## src/rtl/norm_count_if.sv

```systemverilog
// rtl/norm_count_if.sv - request/response handshake bundle for norm_count
//
// Purpose: groups the operand request channel and the result channel of the
// iterative count-leading-zeros/ones and normalize unit.
//
// Signals:
//   in_valid   request present (master -> slave)
//   in_ready   slave can accept a request (slave -> master)
//   in_x       32-bit operand
//   in_ones    0 = count leading zeros, 1 = count leading ones
//   out_valid  result present (slave -> master)
//   out_ready  master takes the result
//   out_count  leading-bit count, 0..32
//   out_norm   in_x shifted left by out_count, zero-filled
//
// Modports: master drives requests and consumes results; slave is the unit.

interface norm_count_if;
   logic        in_valid;
   logic        in_ready;
   logic [31:0] in_x;
   logic        in_ones;
   logic        out_valid;
   logic        out_ready;
   logic [5:0]  out_count;
   logic [31:0] out_norm;

   modport master (
      output in_valid, in_x, in_ones, out_ready,
      input  in_ready, out_valid, out_count, out_norm
   );

   modport slave (
      input  in_valid, in_x, in_ones, out_ready,
      output in_ready, out_valid, out_count, out_norm
   );
endinterface

```

## src/rtl/norm_count.sv

```systemverilog
// rtl/norm_count.sv - iterative CLZ/CLO and normalize unit, one nibble per cycle
//
// Purpose: derives the left-shift amount that normalizes a 32-bit operand
// (MIPS32 CLZ/CLO) and returns the normalized operand alongside it.
//
// Ports:
//   clk    rising-edge clock
//   reset  synchronous, active-high; returns the unit to IDLE
//   bus    norm_count_if.slave: in_valid/in_ready/in_x/in_ones request,
//          out_valid/out_ready/out_count/out_norm response

module norm_count (
   input  logic         clk,
   input  logic         reset,
   norm_count_if.slave  bus
);

   typedef enum logic [1:0] {IDLE, BUSY, DONE} state_t;

   state_t      state;
   state_t      state_next;

   // Working registers: w is the word being scanned (inverted for CLO),
   // norm tracks the original operand shifted by the same amount.
   logic [31:0] w;
   logic [31:0] norm;
   logic [5:0]  cnt;

   // Result registers only load on the BUSY->DONE edge, so the outputs keep
   // their last value through IDLE and the next BUSY phase.
   logic [5:0]  res_count;
   logic [31:0] res_norm;

   logic        accept;
   logic        top_zero;
   logic [1:0]  lz;

   assign top_zero      = (w[31:28] == 4'b0000);
   assign bus.out_count = res_count;
   assign bus.out_norm  = res_norm;

   // Leading zeros within a non-zero top nibble.
   always_comb begin
      lz = 2'd3;
      casez (w[31:28])
         4'b1???: lz = 2'd0;
         4'b01??: lz = 2'd1;
         4'b001?: lz = 2'd2;
         default: lz = 2'd3;
      endcase
   end

   always_ff @(posedge clk) begin
      if (reset) begin
         state <= IDLE;
      end else begin
         state <= state_next;
      end
   end

   always_comb begin
      state_next    = state;
      bus.in_ready  = 1'b0;
      bus.out_valid = 1'b0;
      accept        = 1'b0;
      case (state)
         IDLE: begin
            bus.in_ready = 1'b1;
            if (bus.in_valid) begin
               accept     = 1'b1;
               state_next = BUSY;
            end
         end
         BUSY: begin
            // Finish on a non-zero nibble, or after the eighth all-zero nibble.
            if (!top_zero || cnt >= 6'd28) begin
               state_next = DONE;
            end
         end
         DONE: begin
            bus.out_valid = 1'b1;
            if (bus.out_ready) begin
               state_next = IDLE;
            end
         end
         default: state_next = IDLE;
      endcase
   end

   always_ff @(posedge clk) begin
      if (reset) begin
         w         <= 32'd0;
         norm      <= 32'd0;
         cnt       <= 6'd0;
         res_count <= 6'd0;
         res_norm  <= 32'd0;
      end else if (accept) begin
         w    <= bus.in_ones ? ~bus.in_x : bus.in_x;
         norm <= bus.in_x;
         cnt  <= 6'd0;
      end else if (state == BUSY) begin
         if (top_zero && cnt < 6'd28) begin
            w    <= w << 4;
            norm <= norm << 4;
            cnt  <= cnt + 6'd4;
         end else if (top_zero) begin
            // All 32 bits were leading bits: every bit shifts out.
            cnt       <= 6'd32;
            norm      <= 32'd0;
            res_count <= 6'd32;
            res_norm  <= 32'd0;
         end else begin
            cnt       <= cnt + {4'd0, lz};
            norm      <= norm << lz;
            res_count <= cnt + {4'd0, lz};
            res_norm  <= norm << lz;
         end
      end
   end

endmodule

```

## src/flat_wrapper.sv

```systemverilog
// flat-port wrapper written by rule: the top's interface ports become plain ports
module norm_count_flat 
  (clk, reset, bus_in_valid, bus_in_x, bus_in_ones, bus_out_ready, bus_in_ready, bus_out_valid, bus_out_count, bus_out_norm);
  norm_count_if bus_i ();
  input  logic clk;
  input  logic reset;
  input wire logic [$bits(bus_i.in_valid)-1:0] bus_in_valid;
  input wire logic [$bits(bus_i.in_x)-1:0] bus_in_x;
  input wire logic [$bits(bus_i.in_ones)-1:0] bus_in_ones;
  input wire logic [$bits(bus_i.out_ready)-1:0] bus_out_ready;
  output wire logic [$bits(bus_i.in_ready)-1:0] bus_in_ready;
  output wire logic [$bits(bus_i.out_valid)-1:0] bus_out_valid;
  output wire logic [$bits(bus_i.out_count)-1:0] bus_out_count;
  output wire logic [$bits(bus_i.out_norm)-1:0] bus_out_norm;
  assign bus_i.in_valid = bus_in_valid;
  assign bus_i.in_x = bus_in_x;
  assign bus_i.in_ones = bus_in_ones;
  assign bus_i.out_ready = bus_out_ready;
  assign bus_in_ready = bus_i.in_ready;
  assign bus_out_valid = bus_i.out_valid;
  assign bus_out_count = bus_i.out_count;
  assign bus_out_norm = bus_i.out_norm;
  norm_count u_core (.clk(clk), .reset(reset), .bus(bus_i));
endmodule
```

## config.mk

```make
export PLATFORM = ihp-sg13g2
export DESIGN_NAME = norm_count_flat
export DESIGN_NICKNAME = d
export VERILOG_FILES = /design/src/rtl/norm_count_if.sv /design/src/rtl/norm_count.sv /design/src/flat_wrapper.sv
export SDC_FILE = /design/constraint.sdc
export NUM_CORES = 1
export LEC_CHECK = 0
export BUFFER_PORTS_ARGS = -buffer_cell sg13g2_buf_2
export CELL_PAD_IN_SITES_DETAIL_PLACEMENT = 0
export CELL_PAD_IN_SITES_GLOBAL_PLACEMENT = 1
export CORE_MARGIN = 22
export CORE_UTILIZATION = 30
export DETAILED_ROUTE_END_ITERATION = 12
export GPL_TIMING_DRIVEN = 0
export PLACE_DENSITY = 0.55
export RECOVER_POWER = 50
export SETUP_SLACK_MARGIN = 0.05
export SLEW_MARGIN = 5
export SYNTH_ARGS = -nofsm -noshare
export SYNTH_HDL_FRONTEND = slang
export SYNTH_SLANG_ARGS = --single-unit
```

## constraint.sdc

```tcl
create_clock -name clk -period 1.9 [get_ports clk]
set_input_delay 0.19 -clock clk [delete_from_list [all_inputs] [get_ports clk]]
set_output_delay 0.19 -clock clk [all_outputs]
set_load 0.02 [all_outputs]
```

* Yosys cells after proc, flatten, opt, wreduce, memory -nomap -nowiden
Index checks and enable logic that the tools add are counted.
Word-level totals: register bits after elaboration 110, input port bits 37, logic and storage cells 51, output and inout bits 40
Operators by class: equal/unequal tests 7, magnitude comparators 2, reduce and logical (&&, ||, !) cells 11, add/subtract/negate cells 2, shift operators 1, muxes and demuxes 19, bitwise operators 3
Operator list (number):
- $mux W32 | 8
- $not A32 Y32 | 1
- $shl A32 B2 Y32 | 1
- $mux W6 | 2
- $pmux W2 S3 | 2
- $add A6 B2 Y6 | 1
- $add A6 B3 Y6 const B | 1
- $ge A6 B5 Y1 const B | 1
- $lt A6 B5 Y1 const B | 1
- $mux W2 | 3
- $reduce_and A3 Y1 | 2
- $eq A2 B1 Y1 const B | 2
- $logic_not A4 Y1 | 1
- $mux W1 | 4
- $ne A2 B2 Y1 const B | 2
- $reduce_bool A2 Y1 | 2
- $eq A3 B1 Y1 const B | 1
- $eq A2 B2 Y1 const B | 1
- $logic_not A2 Y1 | 1
- $ne A2 B1 Y1 const B | 1
- $not A1 Y1 | 2
- $reduce_and A2 Y1 | 1
- $reduce_or A2 Y1 | 1
- $logic_and A1 B1 Y1 | 1
- 2 further kinds | 2

* Longest topological paths before layout
Gate-level depths: netlist of run 1.
word-level depth 7, mapped depth 9, gate-level depth less buffers 5

* Least setup slack after synthesis of run 1
Ideal clock, no wire load.
path type register to register, start point register u_core.w[31], end point register u_core.w[16], path buffers 3, cell stages (with the launch flop) 9, required time 1761 ps, period minus slack after synthesis 1256 ps, path slack 644 ps, library setup time 139 ps, data arrival time 1117 ps, cell sequence dfrbpq_1 > buf_8 > nor4_2 > nand3b_1 > nor2_2 > buf_8 > buf_16 > a21oi_2 > a221oi_1
On the way: longest elaborated chain between the ends 4
RTL lines:
- start, declared | RTL line norm_count.sv:25 | logic [31:0] w;
- start signal, assigned | RTL line norm_count.sv:98 | w <= bus.in_ones ? ~bus.in_x : bus.in_x;
- start signal, assigned | RTL line norm_count.sv:103 | w <= w << 4;
- $logic_not A4 Y1 | RTL line norm_count.sv:38 | assign top_zero = (w[31:28] == 4'b0000);
- $logic_and A1 B1 Y1 | RTL line norm_count.sv:102 | if (top_zero && cnt < 6'd28) begin
- $reduce_bool A2 Y1 (no line)
- $reduce_and A2 Y1 (no line)
No other way between the ends. A chain may end at the register's enable or synchronous reset.

* Worst setup path in the final report of run 1
start point register u_core.w[30], end point register u_core.res_norm[30], in the netlist u_core.bus.out_norm[30]
On the way: longest elaborated chain between the ends 4, elaborated cells between the ends (all ways) 9, those cells by class 2 x eq/ne; 1 x shift; 2 x mux; 1 x bitwise; 3 x reduce/logical
RTL lines:
- $eq A3 B1 Y1 (tied with other cells) | RTL line norm_count.sv:45 | casez (w[31:28])
- $pmux W2 S3 or $logic_and A1 B1 Y1 (tied branches) | RTL line norm_count.sv:45, norm_count.sv:102
- $shl A32 B2 Y32 or $not A1 Y1 (tied branches)
- $mux W32 or $reduce_and A3 Y1 (tied branches)
- end signal, assigned | RTL line norm_count.sv:116 | res_norm <= norm << lz;
- end, declared | RTL line norm_count.sv:32 | logic [31:0] res_norm;
Parallel ways exist; a longest one is shown, timed or not.

==> impl_summary.log, run 1 <==
[metrics] status: finished, violations left
[metrics] violations in the final reports: fanout limit
[metrics] routed length on Metal3: 16500 um
[metrics] clock insertion delay at the later pin of the skew report: 0.31 ns
[metrics] switching power total: 0.00156 W
[metrics] critical path startpoint category: register
[metrics] clock tree skew after final layout: 0.0114 ns
[metrics] post-synthesis simple-gate area fraction: 0.189
[metrics] Worst slew margin: 0.854
[metrics] count of clock tree sinks: 110
[metrics] number of H-tree levels: 4
[metrics] Top-Level Pins: 77
[metrics] top achievable clock speed: 579 MHz
[metrics] CTS max path bufs: 2
[metrics] total die area: 0.0595 mm^2
[metrics] wire length of the first global-routing pass: 52300 um
[metrics] worst hold slack across all endpoints: 0.0888 ns
[metrics] cell with the largest stage delay on the worst path: dfrbpq_1
[metrics] Final HPWL DP: 28900 um
[metrics] CTS tree: done
[metrics] Pwr per Cell Area: 454 mW/mm^2
[metrics] number of instances in the synthesized netlist: 770
[metrics] post-synthesis xor/xnor area fraction: 0.0472
[metrics] area fraction in compound gates after synthesis: 0.220
[metrics] effective utilization at floorplan: 0.306
[metrics] max-fanout violation count: 1
[metrics] Buffers & Inverters on Critical Path: 7
[metrics] portion of total power attributed to combinational logic: 0.173
[metrics] mean area per synthesized cell: 15.6 um^2
[metrics] required arrival time at the worst endpoint: 2.08 ns
[metrics] worst hold-check path type: input pin to register
[metrics] average detailed-routed wire length per instance: 34.4 um
[metrics] CTS clk-pin slew, worst paths: 0.03 ns
[metrics] WP depth: 10
[metrics] final setup violation count: 0
[metrics] DRC violation count after routing: 0
[metrics] number of antenna diodes: 0
[metrics] horizontal die dimension: 244 um
[metrics] summed instance area of the synthesized netlist: 0.0120 mm^2
[metrics] FF-to-FF path depth: 10
[metrics] Nets: 1078
[metrics] hold_buf cts: 0
[metrics] category of the critical setup timing path: register to register
[metrics] post-route setup TNS: 0 ns
[metrics] critical register-to-register path startpoint: u_core.w[30]
[metrics] main combinational cell family by area after synthesis: compound AO/OA/AOI/OAI gates
[metrics] Worst VDD drop: 8.22 mV
[metrics] Setup crit end: u_core.bus.out_norm[30]
[metrics] measured slew at the worst slew-check pin: 0.365 ns
[metrics] mux cell area share after synthesis: 0.00151
[metrics] CTS Root Cell: buf_8
[metrics] routability congestion estimate from global placement: 0.494
[metrics] antenna viol nets, final: 0
[metrics] cell-by-cell listing of the critical path: buf_1 > buf_1 > buf_1 > buf_1 > buf_1 > buf_1 > a22oi_1 > nand3_1 > buf_4 > o21ai_1
[metrics] largest stage delay on the critical path: 0.23 ns
[metrics] Cell variety after synth: 37
[metrics] arrival time at the worst endpoint: 1.91 ns
[metrics] pin count of the biggest net entering global routing: 17
[metrics] element type at the critical path end: register
[metrics] Int Power: 0.00509 W
[metrics] Clk network pwr share: 0.297
[metrics] power share of the sequential group: 0.531
[metrics] unrepaired setup endpoints after global routing: false
[metrics] drt via density: 6.14
[metrics] length of routed Metal4 wiring: 1190 um
[metrics] power consumption: 0.00665 W
[metrics] proportion of total power due to net switching: 0.234
[metrics] maximum net fanout on the critical path: 8
[metrics] total global routing overflow: 0
[metrics] num rows: 52
[metrics] Synth Register Bits: 110
[metrics] leakage: 1580 nW
[metrics] family of cells with the greatest summed delay on the critical path: buffers and inverters
[metrics] post-detailed-routing wire length: 35800 um
[metrics] routed length on Metal2: 18100 um
[metrics] aggregate global-route resource usage: 0.0809
[metrics] number of antenna violations at the first check in global routing: 0
[metrics] Num CTS Buffers: 17
[metrics] total number of yosys warnings: 1
[metrics] cell count after placement: 1016
[metrics] iteration count of the initial detailed-routing pass: 5
[metrics] count of buffers from port buffering: 74
[metrics] Critical R2R Capture: u_core.bus.out_norm[30]
[metrics] well-tap cell count: 0
[metrics] area of the placeable core: 0.0392 mm^2
[metrics] share of post-route cells with drive strength above 1: 0.106
[metrics] post-route minimum period: 1.73 ns
[metrics] most used cell along the critical path: buf_1
[metrics] non-filler cells, final: 1041
[metrics] Syn-to-layout area delta: 22.2%
[metrics] via count: 6393
[metrics] final standard cell utilization of the core: 0.373
[metrics] total of max-cap violations: 0
[metrics] chip height: 244 um
[metrics] number of global-route vias before repair: 6614
[metrics] iteration-0 DRC count of the detailed router: 358
[metrics] worst setup path startpoint: u_core.w[30]
[metrics] Final Hold Fails: 0
[metrics] total count of max-transition violations in the final report: 0
[metrics] period utilization: 0.910
[metrics] sequential cell area fraction in the yosys report: 0.449
[metrics] setup slack on the worst flop-to-flop path: 0.17 ns
-- cell usage after synthesis --
| cell | number | area share |
|---|---|---|
| dfrbpq_1 | 110 | 0.45 |
| o21ai_1 | 88 | 0.067 |
| nand2_1 | 67 | 0.041 |
| a21oi_1 | 66 | 0.050 |
| a221oi_1 | 56 | 0.068 |
| buf_1 | 54 | 0.033 |
| inv_1 | 48 | 0.022 |
| nor2_1 | 41 | 0.025 |
| nor3_1 | 30 | 0.023 |
| and2_1 | 26 | 0.020 |
| nand3_1 | 23 | 0.017 |
| xnor2_1 | 23 | 0.028 |
| a22oi_1 | 19 | 0.017 |
| xor2_1 | 16 | 0.019 |
| nand3b_1 | 14 | 0.015 |
| a21oi_2 | 13 | 0.016 |
| buf_2 | 10 | 0.0076 |
| buf_8 | 9 | 0.018 |
| nor4_1 | 9 | 0.0082 |
| nor2b_1 | 8 | 0.0061 |
| nor4_2 | 8 | 0.015 |
| nand2b_1 | 5 | 0.0038 |
| and3_1 | 4 | 0.0042 |
| buf_4 | 4 | 0.0048 |
| a21o_1 | 3 | 0.0032 |
| buf_16 | 2 | 0.0076 |
| nand4_1 | 2 | 0.0018 |
| nor2_2 | 2 | 0.0018 |
| or2_1 | 2 | 0.0015 |
| and4_1 | 1 | 0.0012 |
| mux2_1 | 1 | 0.0015 |
| nand2_2 | 1 | 0.00091 |
| nand2b_2 | 1 | 0.0012 |
| nor3_2 | 1 | 0.0014 |
| or3_1 | 1 | 0.0011 |
| or4_1 | 1 | 0.0012 |
| tiehi | 1 | 0.00061 |
-- registers in the layout, summed over array words and instances (netlist names) --
name	count
u_core.bus.out_norm	32
u_core.norm	32
u_core.w	32
u_core.bus.out_count	6
u_core.cnt	6
u_core.state	2
-- worst reg2reg max path, stage delays in order, from the launching register on --
cell	delay, ns
dfrbpq_1	0.23
buf_1	0.13
buf_1	0.18
buf_1	0.16
buf_1	0.20
buf_1	0.15
buf_1	0.21
a22oi_1	0.11
nand3_1	0.07
buf_4	0.11
o21ai_1	0.05
-- cells in the final DEF, fill, tap and decap left out, types with 3 or more instances in the layout --
master    instances
nand3_1          23
buf_4             7
xnor2_1          23
nor4_1            9
buf_16           18
a22oi_1          19
nor4_2            8
a221oi_1         56
and3_1            4
o21ai_1          88
buf_1           153
xor2_1           16
tiehi           110
buf_8             9
inv_1            50
a21o_1            3
nor3_1           30
nor2_1           42
dfrbpq_1        110
nand2b_1          5
nor2b_1           8
a21oi_1          66
nand3b_1         14
a21oi_2          13
buf_2            52
nand2_1          68
and2_1           26
-- timing repair --
action                     CTS  global route
pin swaps                    2             6
resized for setup            1             9
setup buffers                2             4
setup endpoints to repair   13            25
-- how the worst min path moves through the flow --
stage / slack (ns) / start / depth (start not counted) / end
floorplan: 0.28 / u_core.w[2] / 2 / u_core.w[2]
global route: 0.04 / bus_out_ready / 3 / u_core.state[1]
finish: 0.09 / bus_out_ready / 3 / u_core.state[1]
detailed placement: 0.28 / u_core.bus.out_count[2] / 2 / u_core.bus.out_count[2]
global placement: 0.27 / u_core.bus.out_count[3] / 2 / u_core.bus.out_count[3]
CTS: 0.06 / bus_out_ready / 3 / u_core.state[1]
-- power groups by stage --
| stage | logic [W] | clock network, W | registers (W) |
|---|---|---|---|
| CTS | 0.00116 | 0.00203 | 0.00353 |
| global route | 0.00127 | 0.00211 | 0.00355 |
| detailed placement | 0.00115 | 0 | 0.00356 |
| finish | 0.00115 | 0.00197 | 0.00353 |
| global placement | 0.00109 | 0 | 0.00356 |
| floorplan | 0.000721 | 0 | 0.00352 |
-- cell type report --
cell class | instances | area [um^2]
clock inverter | 2 | 10.9
fill | 2611 | 24600
sequential | 110 | 5390
clock buffer | 17 | 749
tie | 110 | 798
timing repair buffer | 143 | 1140
buffer | 79 | 824
inverter | 48 | 261
multi-input combinational | 532 | 5480
-- through the flow --
stage	setup slack, ns	cell area [um^2]
floorplan	0.644	12800
global placement	0.263	13500
detailed placement	-0.0967	13900
CTS	0.0724	14700
global route	0.0314	14700
finish	0.172	14700
-- metal layers --
| metal | global-route usage | share of wire | up-vias |
|---|---|---|---|
| Metal5 | 0 | 0.0014 | - |
| Metal4 | 0.00104 | 0.033 | 10 |
| Metal3 | 0.134 | 0.46 | 181 |
| Metal2 | 0.195 | 0.50 | 2964 |
| Metal1 | - | - | 3238 |
-- kinds of logic after synthesis --
group | count (synthesis)
flip-flops | 110
XOR/XNOR | 39
multiplexers | 1
buffers and inverters | 127
AO/OA/AOI/OAI | 245
AND/OR/NAND/NOR | 247
other | 1
Note: power is estimated with default switching activity, not from simulation.
==> run 2: changes to the inputs <==
--- a/config.mk
+++ b/config.mk
@@ -14,7 +14,7 @@
 export GPL_TIMING_DRIVEN = 0
 export PLACE_DENSITY = 0.55
 export RECOVER_POWER = 50
-export SETUP_SLACK_MARGIN = 0.05
+export SETUP_SLACK_MARGIN = 0.5
 export SLEW_MARGIN = 5
 export SYNTH_ARGS = -nofsm -noshare
 export SYNTH_HDL_FRONTEND = slang
==> constraint.sdc (replaced) <==
create_clock -name clk -period 1.6 [get_ports clk]
set_input_delay 0.16 -clock clk [delete_from_list [all_inputs] [get_ports clk]]
set_output_delay 0.16 -clock clk [all_outputs]
set_load 0.02 [all_outputs]
==> run 2 against run 1 <==
The flow still finishes with violations (fanout limit). Highest routed layer unchanged. Non-clock buffer count increased by 65. Hold slack got worse by 0.017 ns. Maximum frequency increased by 17%. Sequential power increased by 19%.
==> impl_summary.log, run 2 (same netlist as run 1, synthesis figures left out) <==
[metrics] Nets: 1143 (+6.0%)
[metrics] category of the critical setup timing path: register to register
[metrics] design area: 0.0172 mm^2 (+17%)
[metrics] total count of max-transition violations in the final report: 0 (unchanged)
[metrics] area of the placeable core: 0.0392 mm^2 (unchanged)
[metrics] pin count of the biggest net entering global routing: 17 (unchanged)
[metrics] final standard cell utilization of the core: 0.438 (+0.0643)
[metrics] iteration count of the initial detailed-routing pass: 4 (-1)
[metrics] Worst VDD drop: 7.88 mV (-4.1%)
[metrics] Top-Level Pins: 77 (unchanged)
[metrics] maximum net fanout on the critical path: 7 (-1)
[metrics] Final HPWL DP: 28800 um (-0.29%)
[metrics] leakage: 1490 nW (-6.0%)
[metrics] routed length on Metal3: 17000 um (+3.2%)
[metrics] max-fanout violation count: 1 (unchanged)
[metrics] post-detailed-routing wire length: 37100 um (+3.8%)
[metrics] clock insertion delay at the later pin of the skew report: 0.30 ns (about the same)
[metrics] Worst slew margin: 0.872 (+0.0171)
[metrics] CTS max path bufs: 2 (unchanged)
[metrics] chip height: 244 um (unchanged)
[metrics] WHS Path Cells: 3 (unchanged)
[metrics] CTS clk-pin slew, worst paths: 0.03 ns (about the same)
[metrics] post-route minimum period: 1.48 ns (-0.246 ns)
[metrics] unrepaired setup endpoints after global routing: true
[metrics] status: finished, violations left
[metrics] switching power total: 0.00199 W (+28%)
[metrics] horizontal die dimension: 244 um (unchanged)
[metrics] required arrival time at the worst endpoint: 1.78 ns (-0.30 ns)
[metrics] non-filler cells, final: 1106 (+6.2%)
[metrics] worst hold-check path type: input pin to register
[metrics] post-route setup TNS: 0 ns (unchanged)
[metrics] power share of the sequential group: 0.495 (-0.036)
[metrics] element type at the critical path end: register
[metrics] aggregate global-route resource usage: 0.0833 (+0.00241)
[metrics] commonest cells after routing, fill and taps aside: buf_1 (133), tiehi (110), dfrbpq_1 (105)
[metrics] cell count after placement: 1016 (unchanged)
[metrics] Hold Crit Start: bus_out_ready
[metrics] Final Hold Fails: 0 (unchanged)
[metrics] Area after DPL: 0.0141 mm^2 (+1.1%)
[metrics] Syn-to-layout area delta: 43.3%
[metrics] measured slew at the worst slew-check pin: 0.322 ns (-0.0430 ns)
[metrics] portion of total power attributed to combinational logic: 0.227 (+0.054)
[metrics] top achievable clock speed: 675 MHz (+17%)
[metrics] hold_buf cts: 0 (unchanged)
[metrics] capture endpoint of the worst hold path: u_core.state[1]
[metrics] drt via density: 6.11 (-0.53%)
[metrics] DRC violation count after routing: 0 (unchanged)
[metrics] number of global-route vias before repair: 6873 (+3.9%)
[metrics] routed length on Metal2: 18500 um (+2.6%)
[metrics] critical path startpoint category: register
[metrics] violations in the final reports: fanout limit
[metrics] CTS Root Cell: buf_8
[metrics] length of routed Metal4 wiring: 1600 um (+35%)
[metrics] arrival time at the worst endpoint: 1.66 ns (-0.25 ns)
[metrics] via count: 6756 (+5.7%)
[metrics] well-tap cell count: 0 (unchanged)
[metrics] proportion of total power due to net switching: 0.234 (about the same)
[metrics] average detailed-routed wire length per instance: 33.6 um (-2.3%)
[metrics] share of post-route cells with drive strength above 1: 0.225 (+0.119)
[metrics] Num CTS Buffers: 17 (unchanged)
[metrics] num rows: 52 (unchanged)
[metrics] uppermost layer routed: Metal5
[metrics] critical register-to-register path startpoint: u_core.w[31]
[metrics] antenna viol nets, final: 0 (unchanged)
[metrics] period utilization: 0.926 (+0.0167)
[metrics] power consumption: 0.00849 W (+28%)
[metrics] final setup violation count: 0 (unchanged)
[metrics] routability congestion estimate from global placement: 0.495 (+0.26%)
[metrics] Clk network pwr share: 0.277 (-0.020)
[metrics] total of max-cap violations: 0 (unchanged)
[metrics] wire length of the first global-routing pass: 53800 um (+3.0%)
[metrics] count of buffers from port buffering: 74 (unchanged)
[metrics] total die area: 0.0595 mm^2 (unchanged)
[metrics] number of antenna violations at the first check in global routing: 0 (unchanged)
[metrics] clock tree skew after final layout: 0.00335 ns (-0.00809 ns)
[metrics] total global routing overflow: 0 (unchanged)
[metrics] Critical R2R Capture: u_core.w[1]
[metrics] Pwr per Cell Area: 494 mW/mm^2 (+8.9%)
[metrics] FF-to-FF path depth: 11 (+1)
[metrics] setup slack on the worst flop-to-flop path: 0.12 ns (-0.05 ns)
[metrics] CTS tree: done
[metrics] iteration-0 DRC count of the detailed router: 456 (+27%)
[metrics] number of H-tree levels: 4 (unchanged)
[metrics] count of clock tree sinks: 110 (unchanged)
[metrics] number of antenna diodes: 0 (unchanged)
[metrics] effective utilization at floorplan: 0.306 (unchanged)
[metrics] Int Power: 0.00650 W (+28%)
[metrics] most frequent standard cell in the layout excluding fill and tap cells: buf_1
-- run 2: critical path: stages (launching register included) --
cell and delay [ns]:
dfrbpq_2 0.19, buf_8 0.08, or4_1 0.23, nor3_2 0.16
nand2_1 0.15, buf_8 0.12, buf_16 0.07, buf_16 0.07
buf_16 0.08, buf_8 0.07, nand3_1 0.05, a21oi_1 0.08
-- run 2: worst max-delay path by stage --
stage                       from                       to  slack, ns
detailed placement  u_core.w[28]             u_core.w[23]      -0.38
global placement    u_core.w[29]             u_core.w[30]       0.02
finish              u_core.w[31]              u_core.w[1]       0.12
global route        u_core.w[31]              u_core.w[1]       0.01
floorplan           u_core.w[29]             u_core.w[29]       0.35
CTS                 u_core.w[31]  u_core.bus.out_norm[30]       0.19
-- run 2: power groups by stage --
stage	Sequential, W	Combinational [W]	Clock, W
after floorplan	0.00419	0.000889	0
after global placement	0.00423	0.00133	0
after detailed placement	0.00423	0.00139	0
after CTS	0.00420	0.00178	0.00243
after global routing	0.00423	0.00209	0.00252
final	0.00420	0.00193	0.00235
-- run 2: per-layer routing --
layer	up-vias	global-route usage
Metal2	3165	0.200
Metal3	205	0.137
Metal1	3384	-
Metal5	-	0
Metal4	2	0.00356
-- run 2: area by class of cell --
cell class              instances  area (um^2)
repair buffers                208         3000
flip-flops and latches        110         5400
multi-input cells             532         5770
fillers                      2453        22100
clock inverters                 2         10.9
tie cells                     110          798
plain buffers                  79         1190
clock buffers                  17          749
inverters                      48          261
-- run 2: timing repair --
item / CTS / global route
gates resized for setup: 186 / 75
setup buffers: 54 / 17
endpoints found under the setup margin: 110 / 110
pin swaps: 53 / 39
-- run 2: metrics by stage --
step	hold WS (ns)	setup WS (ns)
2_1_floorplan	0.278	0.352
3_3_place_gp	0.277	0.0165
3_5_place_dp	0.277	-0.379
4_1_cts	0.0333	0.188
5_1_grt	0.0419	0.0120
6_report	0.0721	0.118
